`config.mk`:
```
export PLATFORM = asap7
export DESIGN_NAME = replay_sched_flat
export DESIGN_NICKNAME = d
export VERILOG_FILES = /design/src/rtl/replay_sched_if.sv /design/src/rtl/replay_sched.sv /design/src/flat_wrapper.sv
export SDC_FILE = /design/constraint.sdc
export NUM_CORES = 1
export LEC_CHECK = 0
export BUFFER_PORTS_ARGS = -buffer_cell BUFx3_ASAP7_75t_R
export CORE_MARGIN = 1
export CORE_UTILIZATION = 57
export CORNER = BC
export DETAILED_ROUTE_END_ITERATION = 7
export GPL_ROUTABILITY_DRIVEN = 0
export PLACE_DENSITY = 0.84
export SKIP_LAST_GASP = 1
export SLEW_MARGIN = 20
export SYNTH_ARGS = -nofsm -noshare
export SYNTH_HDL_FRONTEND = slang
export SYNTH_SLANG_ARGS = --single-unit
```
`constraint.sdc`:
```
# times in ps, capacitances in fF
create_clock -name clk -period 730 [get_ports clk]
set_input_delay 146 -clock clk [delete_from_list [all_inputs] [get_ports clk]]
set_output_delay 146 -clock clk [all_outputs]
set_load 5 [all_outputs]
```
`src/rtl/replay_sched_if.sv`:
```
// rtl/replay_sched_if.sv - replay request/issue bundle between requesters and the scheduler
// Signals:
//   req_vld    requester -> scheduler  one replay request per source
//   req_stg    requester -> scheduler  target stage per source, packed [R-1:0][SW-1:0]
//   req_rdy    scheduler -> requester  source may present a request
//   replay_vld scheduler -> pipeline   replay issued this cycle
//   replay_stg scheduler -> pipeline   stage being replayed
//   kill       scheduler -> pipeline   kill mask, bits [replay_stg:0]
// Modports: master = requester/pipeline side, slave = scheduler side.
interface replay_sched_if #(
    parameter int N  = 10,
    parameter int R  = 4,
    parameter int SW = 4
);
    logic [R-1:0]         req_vld;
    logic [R-1:0][SW-1:0] req_stg;
    logic [R-1:0]         req_rdy;
    logic                 replay_vld;
    logic [SW-1:0]        replay_stg;
    logic [N-1:0]         kill;

    modport master (
        output req_vld, req_stg,
        input  req_rdy, replay_vld, replay_stg, kill
    );

    modport slave (
        input  req_vld, req_stg,
        output req_rdy, replay_vld, replay_stg, kill
    );
endinterface

```
`src/rtl/replay_sched.sv`:
```
// rtl/replay_sched.sv - replay scheduler with oldest-first pick, kill mask and livelock backoff
// Ports:
//   clk, rst_n      clock, asynchronous active-low reset
//   bus (slave)     request capture (req_vld/req_stg/req_rdy) and replay issue
//                   (replay_vld/replay_stg/kill), see replay_sched_if
//   stg_vld         pipeline valid vector, stages N-1..1
//   commit          commit-stage advance pulse, clears the livelock counter
//   backoff_stall   registered front-end stall during a backoff window
//   pend            registered pending vector
//   err             sticky flag: a request named an illegal stage
//   stat_replays    replays issued (counter only with REPLAY_SCHED_STATS_EN)
//   stat_backoffs   backoff windows entered (counter only with REPLAY_SCHED_STATS_EN)
// Optional feature macro: REPLAY_SCHED_STATS_EN (statistics counters; tied to 0 when undefined).
module replay_sched #(
    parameter int N       = 10,
    parameter int R       = 4,
    parameter int SW      = 4,
    parameter int THRESH  = 3,
    parameter int BACKOFF = 8
) (
    input  logic          clk,
    input  logic          rst_n,
    replay_sched_if.slave bus,
    input  logic [N-1:1]  stg_vld,
    input  logic          commit,
    output logic          backoff_stall,
    output logic [R-1:0]  pend,
    output logic          err,
    output logic [15:0]   stat_replays,
    output logic [15:0]   stat_backoffs
);

    typedef enum logic {IDLE, BACKOFF_ST} state_t;

    state_t               state;
    logic [R-1:0]         pend_r;
    logic [R-1:0][SW-1:0] stg_r;
    logic [3:0]           cnt_r;
    logic [7:0]           bo_r;

    // Stage 0 is never a legal replay target, so its valid bit is pinned low.
    logic [N-1:0]  vld_full;
    logic [R-1:0]  elig;
    logic [R-1:0]  legal;
    logic [R-1:0]  clr;
    logic          any_elig;
    logic [SW-1:0] win_stg;
    logic [N-1:0]  kill_c;
    logic          bo_enter;
    logic          bo_exit;

    assign vld_full = {stg_vld, 1'b0};

    always_comb begin
        elig     = '0;
        legal    = '0;
        clr      = '0;
        any_elig = 1'b0;
        win_stg  = '0;
        kill_c   = '0;
        for (int i = 0; i < R; i++) begin
            elig[i]  = pend_r[i] & vld_full[stg_r[i]];
            legal[i] = (bus.req_stg[i] != '0) && (int'(bus.req_stg[i]) < N);
        end
        // Strictly-greater update keeps the lowest source index on a tie.
        for (int i = 0; i < R; i++) begin
            if (elig[i] && (!any_elig || (stg_r[i] > win_stg))) begin
                any_elig = 1'b1;
                win_stg  = stg_r[i];
            end
        end
        for (int k = 0; k < N; k++) begin
            kill_c[k] = any_elig & (int'(win_stg) >= k);
        end
        // Everything at or behind the replayed stage is killed, so its pending entry goes too.
        for (int j = 0; j < R; j++) begin
            clr[j] = any_elig & (stg_r[j] <= win_stg);
        end
    end

    assign bus.replay_vld = any_elig;
    assign bus.replay_stg = win_stg;
    assign bus.kill       = kill_c;
    assign bus.req_rdy    = ~pend_r;
    assign pend           = pend_r;

    assign bo_enter = (state == IDLE) && any_elig && !commit && (cnt_r == 4'(THRESH - 1));
    assign bo_exit  = (state == BACKOFF_ST) && (bo_r == 8'd1);

    // Request capture and clear. A source whose entry clears this cycle still sees
    // req_rdy low, so a same-cycle request is not taken and must be re-presented.
    always_ff @(posedge clk or negedge rst_n) begin
        if (!rst_n) begin
            pend_r <= '0;
            stg_r  <= '0;
            err    <= 1'b0;
        end else begin
            for (int i = 0; i < R; i++) begin
                if (pend_r[i]) begin
                    if (clr[i]) begin
                        pend_r[i] <= 1'b0;
                    end
                end else if (bus.req_vld[i] && legal[i]) begin
                    pend_r[i] <= 1'b1;
                    stg_r[i]  <= bus.req_stg[i];
                end
            end
            if (|(bus.req_vld & ~pend_r & ~legal)) begin
                err <= 1'b1;
            end
        end
    end

    // Livelock counter and backoff FSM. Commit and window exit both zero the counter
    // and take precedence over a same-cycle replay.
    always_ff @(posedge clk or negedge rst_n) begin
        if (!rst_n) begin
            state         <= IDLE;
            cnt_r         <= '0;
            bo_r          <= '0;
            backoff_stall <= 1'b0;
        end else begin
            if (commit || bo_exit) begin
                cnt_r <= '0;
            end else if (any_elig && (cnt_r != 4'hF)) begin
                cnt_r <= cnt_r + 4'd1;
            end

            case (state)
                IDLE: begin
                    if (bo_enter) begin
                        state         <= BACKOFF_ST;
                        bo_r          <= 8'(BACKOFF);
                        backoff_stall <= 1'b1;
                    end
                end
                BACKOFF_ST: begin
                    // Replays inside the window do not restart it.
                    if (bo_r == 8'd1) begin
                        state         <= IDLE;
                        backoff_stall <= 1'b0;
                    end else begin
                        bo_r <= bo_r - 8'd1;
                    end
                end
                default: begin
                    state         <= IDLE;
                    backoff_stall <= 1'b0;
                end
            endcase
        end
    end

`ifdef REPLAY_SCHED_STATS_EN
    logic [15:0] rep_cnt;
    logic [15:0] bo_cnt;

    always_ff @(posedge clk or negedge rst_n) begin
        if (!rst_n) begin
            rep_cnt <= '0;
            bo_cnt  <= '0;
        end else begin
            if (any_elig && (rep_cnt != 16'hFFFF)) begin
                rep_cnt <= rep_cnt + 16'd1;
            end
            if (bo_enter && (bo_cnt != 16'hFFFF)) begin
                bo_cnt <= bo_cnt + 16'd1;
            end
        end
    end

    assign stat_replays  = rep_cnt;
    assign stat_backoffs = bo_cnt;
`else
    assign stat_replays  = '0;
    assign stat_backoffs = '0;
`endif

endmodule
```
`src/flat_wrapper.sv`:
```
// flat-port wrapper written by rule: the top's interface ports become plain ports
module replay_sched_flat 
#(
    parameter int N       = 10,
    parameter int R       = 4,
    parameter int SW      = 4,
    parameter int THRESH  = 3,
    parameter int BACKOFF = 8
)
  (clk, rst_n, stg_vld, commit, backoff_stall, pend, err, stat_replays, stat_backoffs, bus_req_vld, bus_req_stg, bus_req_rdy, bus_replay_vld, bus_replay_stg, bus_kill);
  replay_sched_if #(.N(N), .R(R), .SW(SW)) bus_i ();
  input  logic clk;
  input  logic rst_n;
  input  logic [N-1:1] stg_vld;
  input  logic commit;
  output logic backoff_stall;
  output logic [R-1:0] pend;
  output logic err;
  output logic [15:0] stat_replays;
  output logic [15:0] stat_backoffs;
  input wire logic [$bits(bus_i.req_vld)-1:0] bus_req_vld;
  input wire logic [$bits(bus_i.req_stg)-1:0] bus_req_stg;
  output wire logic [$bits(bus_i.req_rdy)-1:0] bus_req_rdy;
  output wire logic [$bits(bus_i.replay_vld)-1:0] bus_replay_vld;
  output wire logic [$bits(bus_i.replay_stg)-1:0] bus_replay_stg;
  output wire logic [$bits(bus_i.kill)-1:0] bus_kill;
  assign bus_i.req_vld = bus_req_vld;
  assign bus_i.req_stg = bus_req_stg;
  assign bus_req_rdy = bus_i.req_rdy;
  assign bus_replay_vld = bus_i.replay_vld;
  assign bus_replay_stg = bus_i.replay_stg;
  assign bus_kill = bus_i.kill;
  replay_sched #(.N(N), .R(R), .SW(SW), .THRESH(THRESH), .BACKOFF(BACKOFF)) u_core (.clk(clk), .rst_n(rst_n), .bus(bus_i), .stg_vld(stg_vld), .commit(commit), .backoff_stall(backoff_stall), .pend(pend), .err(err), .stat_replays(stat_replays), .stat_backoffs(stat_backoffs));
endmodule
```
==> tab_implementation.tex, run 1 <==
\begin{tabular}{lr}
\hline
Metric & Value \\
\hline
\multicolumn{2}{l}{\textbf{Run status}} \\
Status & complete, no violations \\
\multicolumn{2}{l}{\textbf{Synthesis}} \\
Top\_reg\_cell synth & DFFASRHQNx1 \\
Share of async-settable or async-resettable flops after synthesis & 100\% \\
Synthesized area per cell & 0.119 um2 \\
Unique masters post-synth & 42 \\
Register area share after synthesis & 24.8\% \\
Register bit total from synthesis & 35 \\
Synth Cell Area & 53.4 um2 \\
Syn Inst Count & 449 \\
Warning count from the yosys run & 1 \\
\multicolumn{2}{l}{\textbf{Floorplan}} \\
Area of the die & 136 um2 \\
Site row count & 35 \\
I/O Pins & 89 \\
Starting Density & 58.8\% \\
Area of the placeable core & 90.8 um2 \\
Die outline height & 11.7 um \\
Die boundary width & 11.7 um \\
\multicolumn{2}{l}{\textbf{Route}} \\
Detailed-router iteration count before antenna repair & 4 \\
WL M4 & 160 um \\
Total M3 wirelength after detailed routing & 630 um \\
Routed Antenna Nets & 0 \\
Detailed Route Iter0 Violations & 129 \\
Overall via count from detail\_route & 4459 \\
Vias per std cell & 7.43 \\
Routed len/inst & 2.04 um \\
Routed wire length & 1220 um \\
Residual DRC & 0 \\
Wire length on M2 & 400 um \\
\multicolumn{2}{l}{\textbf{Timing}} \\
Minimum clock period & 720 ps \\
Unrepaired setup endpoints after global routing & false \\
Relative slew slack & 72.4\% \\
Worst Tran Pin Value & 88.3 ps \\
Maximum frequency from static timing analysis & 1390 MHz \\
Period utilization & 98.6\% \\
Final worst-path setup slack & 10.5 ps \\
Worst hold margin & 39.1 ps \\
Max-slew violation count & 0 \\
Worst-case clock skew & 3.49 ps \\
Endpoints failing setup & 0 \\
Setup tns final & 0 ps \\
Hold violation count in the final report & 0 \\
\multicolumn{2}{l}{\textbf{Layout}} \\
Antenna diode count & 0 \\
Commonest non-fill, non-tap cells in the layout & 61 x BUFx3, 48 x AO21x1, 46 x AND2x2 \\
Most common cell after layout, fill and taps aside & BUFx3 \\
Layout-stage area growth over the synthesis result & 12.4\% \\
Final Net Count & 561 \\
Fraction of layout cells with a size suffix above 1 & 35.7\% \\
Area taken by multi-input logic gates & 33.8 um2 \\
Footprint of the flip-flops and latches & 13.3 um2 \\
\# fillers & 514 \\
\multicolumn{2}{l}{\textbf{Clock network}} \\
Number of buffers on the longest clock path & 2 \\
Post-CTS resize count & 0 \\
Quantity of hold-fixing buffers added after cts & 0 \\
Post-CTS setup-driven buffer insertion count & 0 \\
Clock transition at the registers of the reported paths & 24 ps \\
Root Driver & BUFx2 \\
CTS buffer count & 5 \\
Worst-skew pair later-pin latency & 38 ps \\
Number of H-tree branching levels & 2 \\
CTS tree & built \\
Total number of clock tree sinks & 35 \\
\multicolumn{2}{l}{\textbf{Power and ir drop}} \\
Net switching power & 0.000536 W \\
IR Drop Worst-Case VDD & 8.75 mV \\
Clock network fraction of total power & 4.5\% \\
Sequential Power Share & 18.7\% \\
Pwr/cell area & 17400 nW/um2 \\
Switching share of power & 51.2\% \\
Leakage power & 33.5 nW \\
Share of total power in combinational logic & 76.8\% \\
Internal power & 0.000511 W \\
Total chip power & 0.00105 W \\
\multicolumn{2}{l}{\textbf{Critical path}} \\
Buffering stage count on the worst path with inverters included & 3 \\
CP Max Fanout & 7 \\
CP Cell Sequence & BUFx3, AND2x4, AO21x1, AO221x2, OA211x2, OR5x1, AO32x1, AO221x1, AOI211x1, OAI21x1, AO21x1, MAJx2, AO21x2, AND2x2, AO21x1, BUFx3, OR3x1, BUFx3 \\
Data arrival at the endpoint of the critical path & 574 ps \\
Flop2flop setup slack & 202 ps \\
Cell with the largest stage delay on the worst path & MAJx2 \\
Classification of the worst setup path & in -> out \\
Peak per-stage delay on the critical path & 33 ps \\
Beginning of the worst register-to-register path & u\_core.stg\_r[4] \\
End of the worst register-to-register path & u\_core.pend[0] \\
Required time of the critical path & 584 ps \\
CP top delay family & compound AO/OA/AOI/OAI gates \\
Worst Setup Start Kind & input port \\
Reg2Reg Depth & 18 \\
Critical Path End Type & output pin \\
\multicolumn{2}{l}{\textbf{Min path}} \\
Path class of the lowest-slack min-delay path & reg -> reg \\
Cells on Worst Hold Path & 1 \\
Startpoint of the worst hold path & u\_core.backoff\_stall \\
Endpoint with the worst hold slack & u\_core.backoff\_stall \\
\multicolumn{2}{l}{\textbf{GRT}} \\
Global Route Usage Sum & 10.8\% \\
Largest net degree at the start of global routing & 36 \\
Total overflow reported by the global router & 0 \\
Via count of the first global-routing pass & 4092 \\
Wire length of the first global-routing pass & 1960 um \\
\multicolumn{2}{l}{\textbf{Place}} \\
Number of buffers added on ports & 56 \\
Worst-case setup slack after placement & 14.7 ps \\
Estimated wirelength of the detail-placed design & 995 um \\
\multicolumn{2}{l}{\textbf{Flow run}} \\
Max Cap Viol & 0 \\
\hline
\end{tabular}
[synth_stat cells, types with 6 or more instances]
cell	instances	share of area, %
OA21x2	11	2.1
OA211x2	24	5.2
BUFx6f	6	1.6
DFFASRHQNx1	35	25
AND2x2	46	7.5
AOI21x1	9	2.0
OAI21x1	11	2.4
INVx1	38	3.1
AND5x1	6	1.3
BUFx2	42	5.7
NOR2x1	13	2.1
AND3x1	21	3.4
AND4x1	7	1.3
NAND2x1	25	4.1
AOI221x1	7	2.7
OR3x1	14	2.3
AO21x1	48	7.9
OR2x2	11	1.8
OR4x1	17	3.2
[cell type report]
class	instances	area share [%]
well taps	70	3.40
clock buffers	8	1.31
multi-input cells	318	56.4
repair buffers	61	8.89
inverters	41	3.06
tie cells	67	4.88
flip-flops and latches	35	22.1
[metal layers]
metal	part of all wire [%]	GRT usage, %	up-vias
M7	0	0	-
M4	13	3.25	41
M1	-	-	1676
M5	2.6	1.78	0
M2	33	23.3	2395
M3	52	23.9	347
M6	0	0	0
[power by group through the flow]
stage / clock network (W) / registers [W] / logic, W
final: 0.0000476 / 0.000196 / 0.000804
after global routing: 0.0000499 / 0.000198 / 0.000832
after CTS: 0.0000473 / 0.000194 / 0.000803
after global placement: 0 / 0.000195 / 0.000792
after floorplan: 0 / 0.000165 / 0.000713
after detailed placement: 0 / 0.000196 / 0.000801
[registers in the layout, indices dropped and copies added, names as in the netlist]
register              count
u_core.pend               4
u_core.backoff_stall      1
u_core.err                1
u_core.cnt_r              4
u_core.state              1
u_core.bo_r               8
u_core.stg_r             16
[through the flow]
step                      instances  cell area [um2]  utilization, %
after floorplan                 514             56.2               -
after global placement          592             59.2            65.2
after detailed placement        592             59.2            65.2
after CTS                       600             60.0            66.1
after global routing            600             60.0            66.1
final                           600             60.0            66.1
[cell families after synthesis]
family          synth area share, %
compound gates                 31.5
xor+xnor                       1.50
fa+ha+maj                     0.983
buf+inv                        11.6
flops                          24.8
other cells                   0.164
simple gates                   29.3
[worst max-delay path by stage]
stage,start,endpoint,cells after the start
after global placement,stg_vld[1],bus_kill[2],18
after CTS,stg_vld[1],bus_kill[2],18
after global routing,stg_vld[1],bus_kill[2],18
final,stg_vld[1],bus_kill[2],18
after detailed placement,stg_vld[1],bus_kill[2],18
after floorplan,stg_vld[1],bus_kill[5],18
No activity file was read; power rests on OpenSTA's default activity.
==> inputs of run 2 (changes only) <==
--- a/config.mk
+++ b/config.mk
@@ -6,12 +6,12 @@
 export NUM_CORES = 1
 export LEC_CHECK = 0
 export BUFFER_PORTS_ARGS = -buffer_cell BUFx3_ASAP7_75t_R
-export CORE_MARGIN = 1
-export CORE_UTILIZATION = 57
+export CORE_MARGIN = 1.5
+export CORE_UTILIZATION = 31
 export CORNER = BC
 export DETAILED_ROUTE_END_ITERATION = 7
 export GPL_ROUTABILITY_DRIVEN = 0
-export PLACE_DENSITY = 0.84
+export PLACE_DENSITY_LB_ADDON = 0.2
 export SKIP_LAST_GASP = 1
 export SLEW_MARGIN = 20
 export SYNTH_ARGS = -nofsm -noshare
==> tab_implementation.tex, run 2 (synthesis gave the netlist of run 1 again) <==
\begin{tabular}{lr}
\hline
Metric & Value \\
\hline
\multicolumn{2}{l}{\textbf{Floorplan}} \\
Area of the placeable core & 169 um2 (+86\%) \\
Die boundary width & 16.1 um (+38\%) \\
I/O Pins & 89 (unchanged) \\
Die outline height & 16.1 um (+38\%) \\
Area of the die & 260 um2 (+91\%) \\
Site row count & 48 (+37\%) \\
Starting Density & 31.5\% (-27 points) \\
\multicolumn{2}{l}{\textbf{Power and ir drop}} \\
Pwr/cell area & 17600 nW/um2 (+0.58\%) \\
Leakage power & 34.0 nW (+1.6\%) \\
IR Drop Worst-Case VDD & 4.31 mV (-51\%) \\
\multicolumn{2}{l}{\textbf{Critical path}} \\
CP Max Fanout & 7 (unchanged) \\
Flop2flop setup slack & 200 ps (-2 ps) \\
Classification of the worst setup path & in -> out \\
Beginning of the worst register-to-register path & u\_core.stg\_r[0] \\
Required time of the critical path & 584 ps (about the same) \\
Critical Path End Type & output pin \\
Data arrival at the endpoint of the critical path & 573 ps (about the same) \\
Reg2Reg Depth & 18 (unchanged) \\
Worst Setup Start Kind & input port \\
End of the worst register-to-register path & u\_core.pend[0] \\
\multicolumn{2}{l}{\textbf{Timing}} \\
Max-slew violation count & 0 (unchanged) \\
Unrepaired setup endpoints after global routing & false \\
Hold violation count in the final report & 0 (unchanged) \\
Endpoints failing setup & 0 (unchanged) \\
Minimum clock period & 719 ps (-0.460 ps) \\
Relative slew slack & 72.4\% (about the same) \\
Period utilization & 98.5\% (about the same) \\
Worst-case clock skew & 2.33 ps (-1.16 ps) \\
Worst Tran Pin Value & 88.4 ps (+0.0988 ps) \\
Setup tns final & 0 ps (unchanged) \\
Maximum frequency from static timing analysis & 1390 MHz (about the same) \\
\multicolumn{2}{l}{\textbf{Route}} \\
Overall via count from detail\_route & 4465 (+0.13\%) \\
Residual DRC & 0 (unchanged) \\
Vias per std cell & 7.11 (-4.3\%) \\
Detailed-router iteration count before antenna repair & 3 (-1) \\
Routed Antenna Nets & 0 (unchanged) \\
Routed len/inst & 2.30 um (+13\%) \\
Detailed Route Iter0 Violations & 79 (-39\%) \\
Routed wire length & 1440 um (+18\%) \\
\multicolumn{2}{l}{\textbf{GRT}} \\
Via count of the first global-routing pass & 3955 (-3.3\%) \\
Global Route Usage Sum & 6.38\% (-4.5 points) \\
Wire length of the first global-routing pass & 2160 um (+10\%) \\
Largest net degree at the start of global routing & 36 (unchanged) \\
Total overflow reported by the global router & 0 (unchanged) \\
\multicolumn{2}{l}{\textbf{Clock network}} \\
Root Driver & BUFx4 \\
Total number of clock tree sinks & 35 (unchanged) \\
Clock transition at the registers of the reported paths & 16 ps (-8 ps) \\
Worst-skew pair later-pin latency & 41 ps (+3 ps) \\
CTS tree & built \\
CTS buffer count & 5 (unchanged) \\
Number of buffers on the longest clock path & 2 (unchanged) \\
Number of H-tree branching levels & 2 (unchanged) \\
\multicolumn{2}{l}{\textbf{Min path}} \\
Endpoint with the worst hold slack & u\_core.backoff\_stall \\
Path class of the lowest-slack min-delay path & reg -> reg \\
Cells on Worst Hold Path & 1 (unchanged) \\
Startpoint of the worst hold path & u\_core.backoff\_stall \\
\multicolumn{2}{l}{\textbf{Layout}} \\
Final Net Count & 564 (+0.53\%) \\
Footprint of the flip-flops and latches & 13.3 um2 (unchanged) \\
Fraction of layout cells with a size suffix above 1 & 36.1\% (+0.43 points) \\
Commonest non-fill, non-tap cells in the layout & 64 x BUFx3, 47 x AO21x1, 46 x AND2x2 \\
Largest register by flop count & u\_core.stg\_r \\
\# fillers & 875 (+70\%) \\
Registers with the most flip-flops & u\_core.stg\_r: 16 flops, u\_core.bo\_r: 8 flops \\
Final design area excluding fillers & 61.2 um2 (+1.9\%) \\
Layout-stage area growth over the synthesis result & 14.6\% \\
Most common cell after layout, fill and taps aside & BUFx3 \\
Antenna diode count & 0 (unchanged) \\
Area taken by multi-input logic gates & 33.8 um2 (about the same) \\
Flip-flop count of the largest register after layout & 16 (unchanged) \\
\multicolumn{2}{l}{\textbf{Place}} \\
Estimated wirelength of the detail-placed design & 1190 um (+20\%) \\
Post-Place Cell Area & 60.2 um2 (+1.6\%) \\
Number of buffers added on ports & 56 (unchanged) \\
\multicolumn{2}{l}{\textbf{Flow run}} \\
Max Cap Viol & 0 (unchanged) \\
\multicolumn{2}{l}{\textbf{Run status}} \\
Status & complete, no violations \\
\hline
\end{tabular}
run 2: cell count changes in the layout (fill, tap and decap cells not counted), sizes merged:
cell | previous run | this run
BUF | 69 | 71
run 2: per-layer routing:
layer,up-vias,wire [um],track usage [%]
M7,-,0,0
M6,0,0,0
M5,0,29,0.819
M4,40,137,2.24
M3,301,718,13.6
M2,2443,560,14.0
M1,1681,-,-
run 2: area by class of cell:
type	count	share of cell area, %
multi-input combinational	318	55.3
sequential	35	21.7
timing repair buffer	64	9.15
tie	67	4.79
tap	96	4.57
inverter	41	3.00
clock buffer	7	1.50
run 2: report_power, final:
group	internal, W	leakage, nW	total [W]	switching (W)
Sequential	0.000120	4.03	0.000194	0.0000739
Clock	0.0000317	0.761	0.0000555	0.0000237
Combinational	0.000374	29.3	0.000824	0.000451
Total	0.000526	34.0	0.00107	0.000548
run 2: critical path, cell delays in order:
cell,delay (ps)
BUFx3,13
AND2x4,14
AO21x1,18
AO221x2,32
OA211x2,30
OR5x1,29
AO32x1,28
AO221x1,25
AOI211x1,22
OA211x2,27
AO21x2,16
AOI221x1,32
AO21x2,35
AND2x2,20
AO21x1,23
BUFx3,20
OR3x1,20
BUFx3,17
run 2: worst max path at each step:
stage / cells past startpoint / end / startpoint / slack, ps
after floorplan: 18 / bus_kill[5] / stg_vld[1] / 23
after global placement: 18 / bus_kill[2] / stg_vld[1] / 17
after detailed placement: 18 / bus_kill[2] / stg_vld[1] / 12
after CTS: 18 / bus_kill[2] / stg_vld[1] / 12
after global routing: 18 / bus_kill[2] / stg_vld[1] / 0.2
final: 18 / bus_kill[2] / stg_vld[1] / 11
run 2: timing repair:
item / 4_1_cts / 5_1_grt
hold buffers: 0 / 0
setup endpoints to repair: 0 / 3
setup buffers: 0 / 1
gates resized for setup: 0 / 1
run 2: through the flow:
| stage | hold slack (ps) | cells | util, % | setup WS (ps) | total power [W] |
|---|---|---|---|---|---|
| after CTS | 39.3 | 627 | 36.1 | 12.1 | 0.00107 |
| after global routing | 39.6 | 628 | 36.1 | 0.232 | 0.00111 |
| after floorplan | 37.1 | 514 | - | 23.5 | 0.000878 |
| after global placement | 39.2 | 620 | 35.5 | 17.3 | 0.00101 |
| final | 38.9 | 628 | 36.1 | 10.9 | 0.00107 |
| after detailed placement | 38.5 | 620 | 35.5 | 12.4 | 0.00101 |
==> inputs of run 3 (changes only) <==
==> constraint.sdc (replaced) <==
# times in ps, capacitances in fF
create_clock -name clk -period 790 [get_ports clk]
set_input_delay 158 -clock clk [delete_from_list [all_inputs] [get_ports clk]]
set_output_delay 158 -clock clk [all_outputs]
set_load 5 [all_outputs]
==> tab_implementation.tex, run 3 (synthesis gave the netlist of run 1 again) <==
\begin{tabular}{lr}
\hline
Metric & Value \\
\hline
\multicolumn{2}{l}{\textbf{Run status}} \\
Status & complete, no violations \\
\multicolumn{2}{l}{\textbf{Layout}} \\
Antenna diode count & 0 (unchanged) \\
Flip-flop count of the largest register after layout & 16 (unchanged) \\
Layout-stage area growth over the synthesis result & 13.4\% \\
Final Net Count & 557 (-1.2\%) \\
Utilization of the core after routing & 35.8\% (-0.37 points) \\
Commonest non-fill, non-tap cells in the layout & 57 x BUFx3, 48 x AO21x1, 46 x AND2x2 \\
Largest register by flop count & u\_core.stg\_r \\
Registers with the most flip-flops & u\_core.stg\_r: 16 flops, u\_core.bo\_r: 8 flops \\
Fraction of layout cells with a size suffix above 1 & 35.2\% (-0.92 points) \\
Most common cell after layout, fill and taps aside & BUFx3 \\
\multicolumn{2}{l}{\textbf{Critical path}} \\
Critical Path End Type & output pin \\
Required time of the critical path & 632 ps (+48 ps) \\
Flop2flop setup slack & 254 ps (+54 ps) \\
CP top delay family & compound AO/OA/AOI/OAI gates \\
Cell with the largest stage delay on the worst path & AO21x2 \\
Beginning of the worst register-to-register path & u\_core.stg\_r[4] \\
Worst Setup Start Kind & input port \\
CP Cell Sequence & BUFx3, AND2x4, AO21x1, AO221x2, OA211x2, OR3x1, NAND2x1, OR3x1, AOI211x1, OAI21x1, AO21x2, AOI221x1, AO21x2, AND2x2, AO21x1, OR2x2, AO21x2, BUFx3 \\
Buffering stage count on the worst path with inverters included & 2 (-1) \\
Peak per-stage delay on the critical path & 40 ps (+5 ps) \\
Classification of the worst setup path & in -> out \\
Data arrival at the endpoint of the critical path & 607 ps (+34 ps) \\
Reg2Reg Depth & 17 (-1) \\
CP Max Fanout & 10 (+3) \\
Top cell by count, worst path & AO21x2 \\
End of the worst register-to-register path & u\_core.pend[2] \\
\multicolumn{2}{l}{\textbf{Route}} \\
Top routing layer used & M5 \\
WL M4 & 106 um (-23\%) \\
Routed len/inst & 2.25 um (-2.2\%) \\
Overall via count from detail\_route & 4330 (-3.0\%) \\
Wire length on M2 & 566 um (+1.1\%) \\
Vias per std cell & 6.96 (-2.1\%) \\
Routed Antenna Nets & 0 (unchanged) \\
Total M3 wirelength after detailed routing & 688 um (-4.2\%) \\
Residual DRC & 0 (unchanged) \\
Detailed Route Iter0 Violations & 103 (+30\%) \\
Routed wire length & 1400 um (-3.1\%) \\
Detailed-router iteration count before antenna repair & 4 (+1) \\
\multicolumn{2}{l}{\textbf{Floorplan}} \\
I/O Pins & 89 (unchanged) \\
Die outline height & 16.1 um (unchanged) \\
Site row count & 48 (unchanged) \\
Area of the die & 260 um2 (unchanged) \\
Area of the placeable core & 169 um2 (unchanged) \\
Starting Density & 31.5\% (unchanged) \\
Die boundary width & 16.1 um (unchanged) \\
\multicolumn{2}{l}{\textbf{Timing}} \\
Period utilization & 96.9\% \\
Minimum clock period & 765 ps \\
Max-slew violation count & 0 (unchanged) \\
Final worst-path setup slack & 24.9 ps (+13.9 ps) \\
Setup tns final & 0 ps (unchanged) \\
Worst Tran Pin Value & 90.2 ps (+1.88 ps) \\
Maximum frequency from static timing analysis & 1310 MHz \\
Relative slew slack & 71.8\% (-0.59 points) \\
Worst-case clock skew & 2.37 ps (+0.0466 ps) \\
Endpoints failing setup & 0 (unchanged) \\
Unrepaired setup endpoints after global routing & false \\
Hold violation count in the final report & 0 (unchanged) \\
Worst hold margin & 39.0 ps (+0.0491 ps) \\
\multicolumn{2}{l}{\textbf{Min path}} \\
Path class of the lowest-slack min-delay path & reg -> reg \\
Cells on Worst Hold Path & 1 (unchanged) \\
Startpoint of the worst hold path & u\_core.backoff\_stall \\
Endpoint with the worst hold slack & u\_core.backoff\_stall \\
\multicolumn{2}{l}{\textbf{Clock network}} \\
Post-CTS resize count & 0 (unchanged) \\
Clock transition at the registers of the reported paths & 17 ps (about the same) \\
Worst-skew pair later-pin latency & 42 ps (about the same) \\
CTS tree & built \\
Post-CTS setup-driven buffer insertion count & 0 (unchanged) \\
Quantity of hold-fixing buffers added after cts & 0 (unchanged) \\
Total number of clock tree sinks & 35 (unchanged) \\
Root Driver & BUFx4 \\
Number of buffers on the longest clock path & 2 (unchanged) \\
CTS buffer count & 5 (unchanged) \\
Number of H-tree branching levels & 2 (unchanged) \\
\multicolumn{2}{l}{\textbf{Power and ir drop}} \\
Pwr/cell area & 15900 nW/um2 (-9.2\%) \\
IR Drop Worst-Case VDD & 3.60 mV (-16\%) \\
Leakage power & 33.4 nW (-2.0\%) \\
\multicolumn{2}{l}{\textbf{Place}} \\
Estimated wirelength of the detail-placed design & 1150 um (-3.1\%) \\
Number of buffers added on ports & 56 (unchanged) \\
Worst-case setup slack after placement & 28.7 ps (+16.3 ps) \\
\multicolumn{2}{l}{\textbf{GRT}} \\
Via count of the first global-routing pass & 3925 (-0.76\%) \\
Wire length of the first global-routing pass & 2120 um (-1.8\%) \\
Largest net degree at the start of global routing & 36 (unchanged) \\
Global Route Usage Sum & 6.28\% (-0.10 points) \\
Total overflow reported by the global router & 0 (unchanged) \\
\multicolumn{2}{l}{\textbf{Flow run}} \\
Max Cap Viol & 0 (unchanged) \\
\hline
\end{tabular}
==> run 3: cell types whose count changed in the layout (fill, tap and decap cells not counted) <==
cell / previous run / this run
AO21x1: 47 / 48
AO21x2: 5 / 4
BUFx3: 64 / 57
BUFx8: 1 / 0
INVx4: 0 / 2
==> run 3: per-stage QoR <==
stage | cell area [um2] | cells | total power (W)
final | 60.6 | 622 | 0.000965
after global routing | 60.6 | 622 | 0.00100
after CTS | 60.6 | 622 | 0.000967
after detailed placement | 59.6 | 614 | 0.000917
after global placement | 59.6 | 614 | 0.000917
after floorplan | 56.2 | 514 | 0.000811
==> run 3: area by class of cell <==
| type | count | area (um2) |
|---|---|---|
| Fill cell | 872 | 109 |
| Multi-Input combinational cell | 318 | 33.8 |
| Clock buffer | 6 | 0.744 |
| Tie cell | 67 | 2.93 |
| Timing Repair Buffer | 57 | 4.99 |
| Clock inverter | 2 | 0.175 |
| Tap cell | 96 | 2.80 |
| Sequential cell | 35 | 13.3 |
| Inverter | 41 | 1.84 |
==> run 3: report_power, final <==
part           switching (W)  internal, W  total [W]  leakage (nW)
Sequential         0.0000719     0.000111   0.000183          4.03
Combinational       0.000402     0.000329   0.000732          28.6
Clock              0.0000250    0.0000252  0.0000502         0.739
Total               0.000499     0.000465   0.000965          33.4
==> run 3: how the worst max path moves through the flow <==
stage	from	to	slack, ps	cells past startpoint
2_1_floorplan	stg_vld[1]	bus_kill[5]	59	18
3_3_place_gp	stg_vld[1]	bus_kill[3]	34	18
3_5_place_dp	stg_vld[1]	bus_kill[3]	29	18
4_1_cts	stg_vld[1]	bus_kill[3]	28	18
5_1_grt	stg_vld[1]	bus_kill[3]	12	18
6_report	stg_vld[1]	bus_kill[3]	25	18
==> run 3: routing by layer <==
layer  vias to the layer above  global-route usage, %
M7                           -                      0
M6                           0                      0
M5                           0                   1.16
M4                          44                   1.90
M3                         237                   13.0
M2                        2381                   14.2
M1                        1668                      -
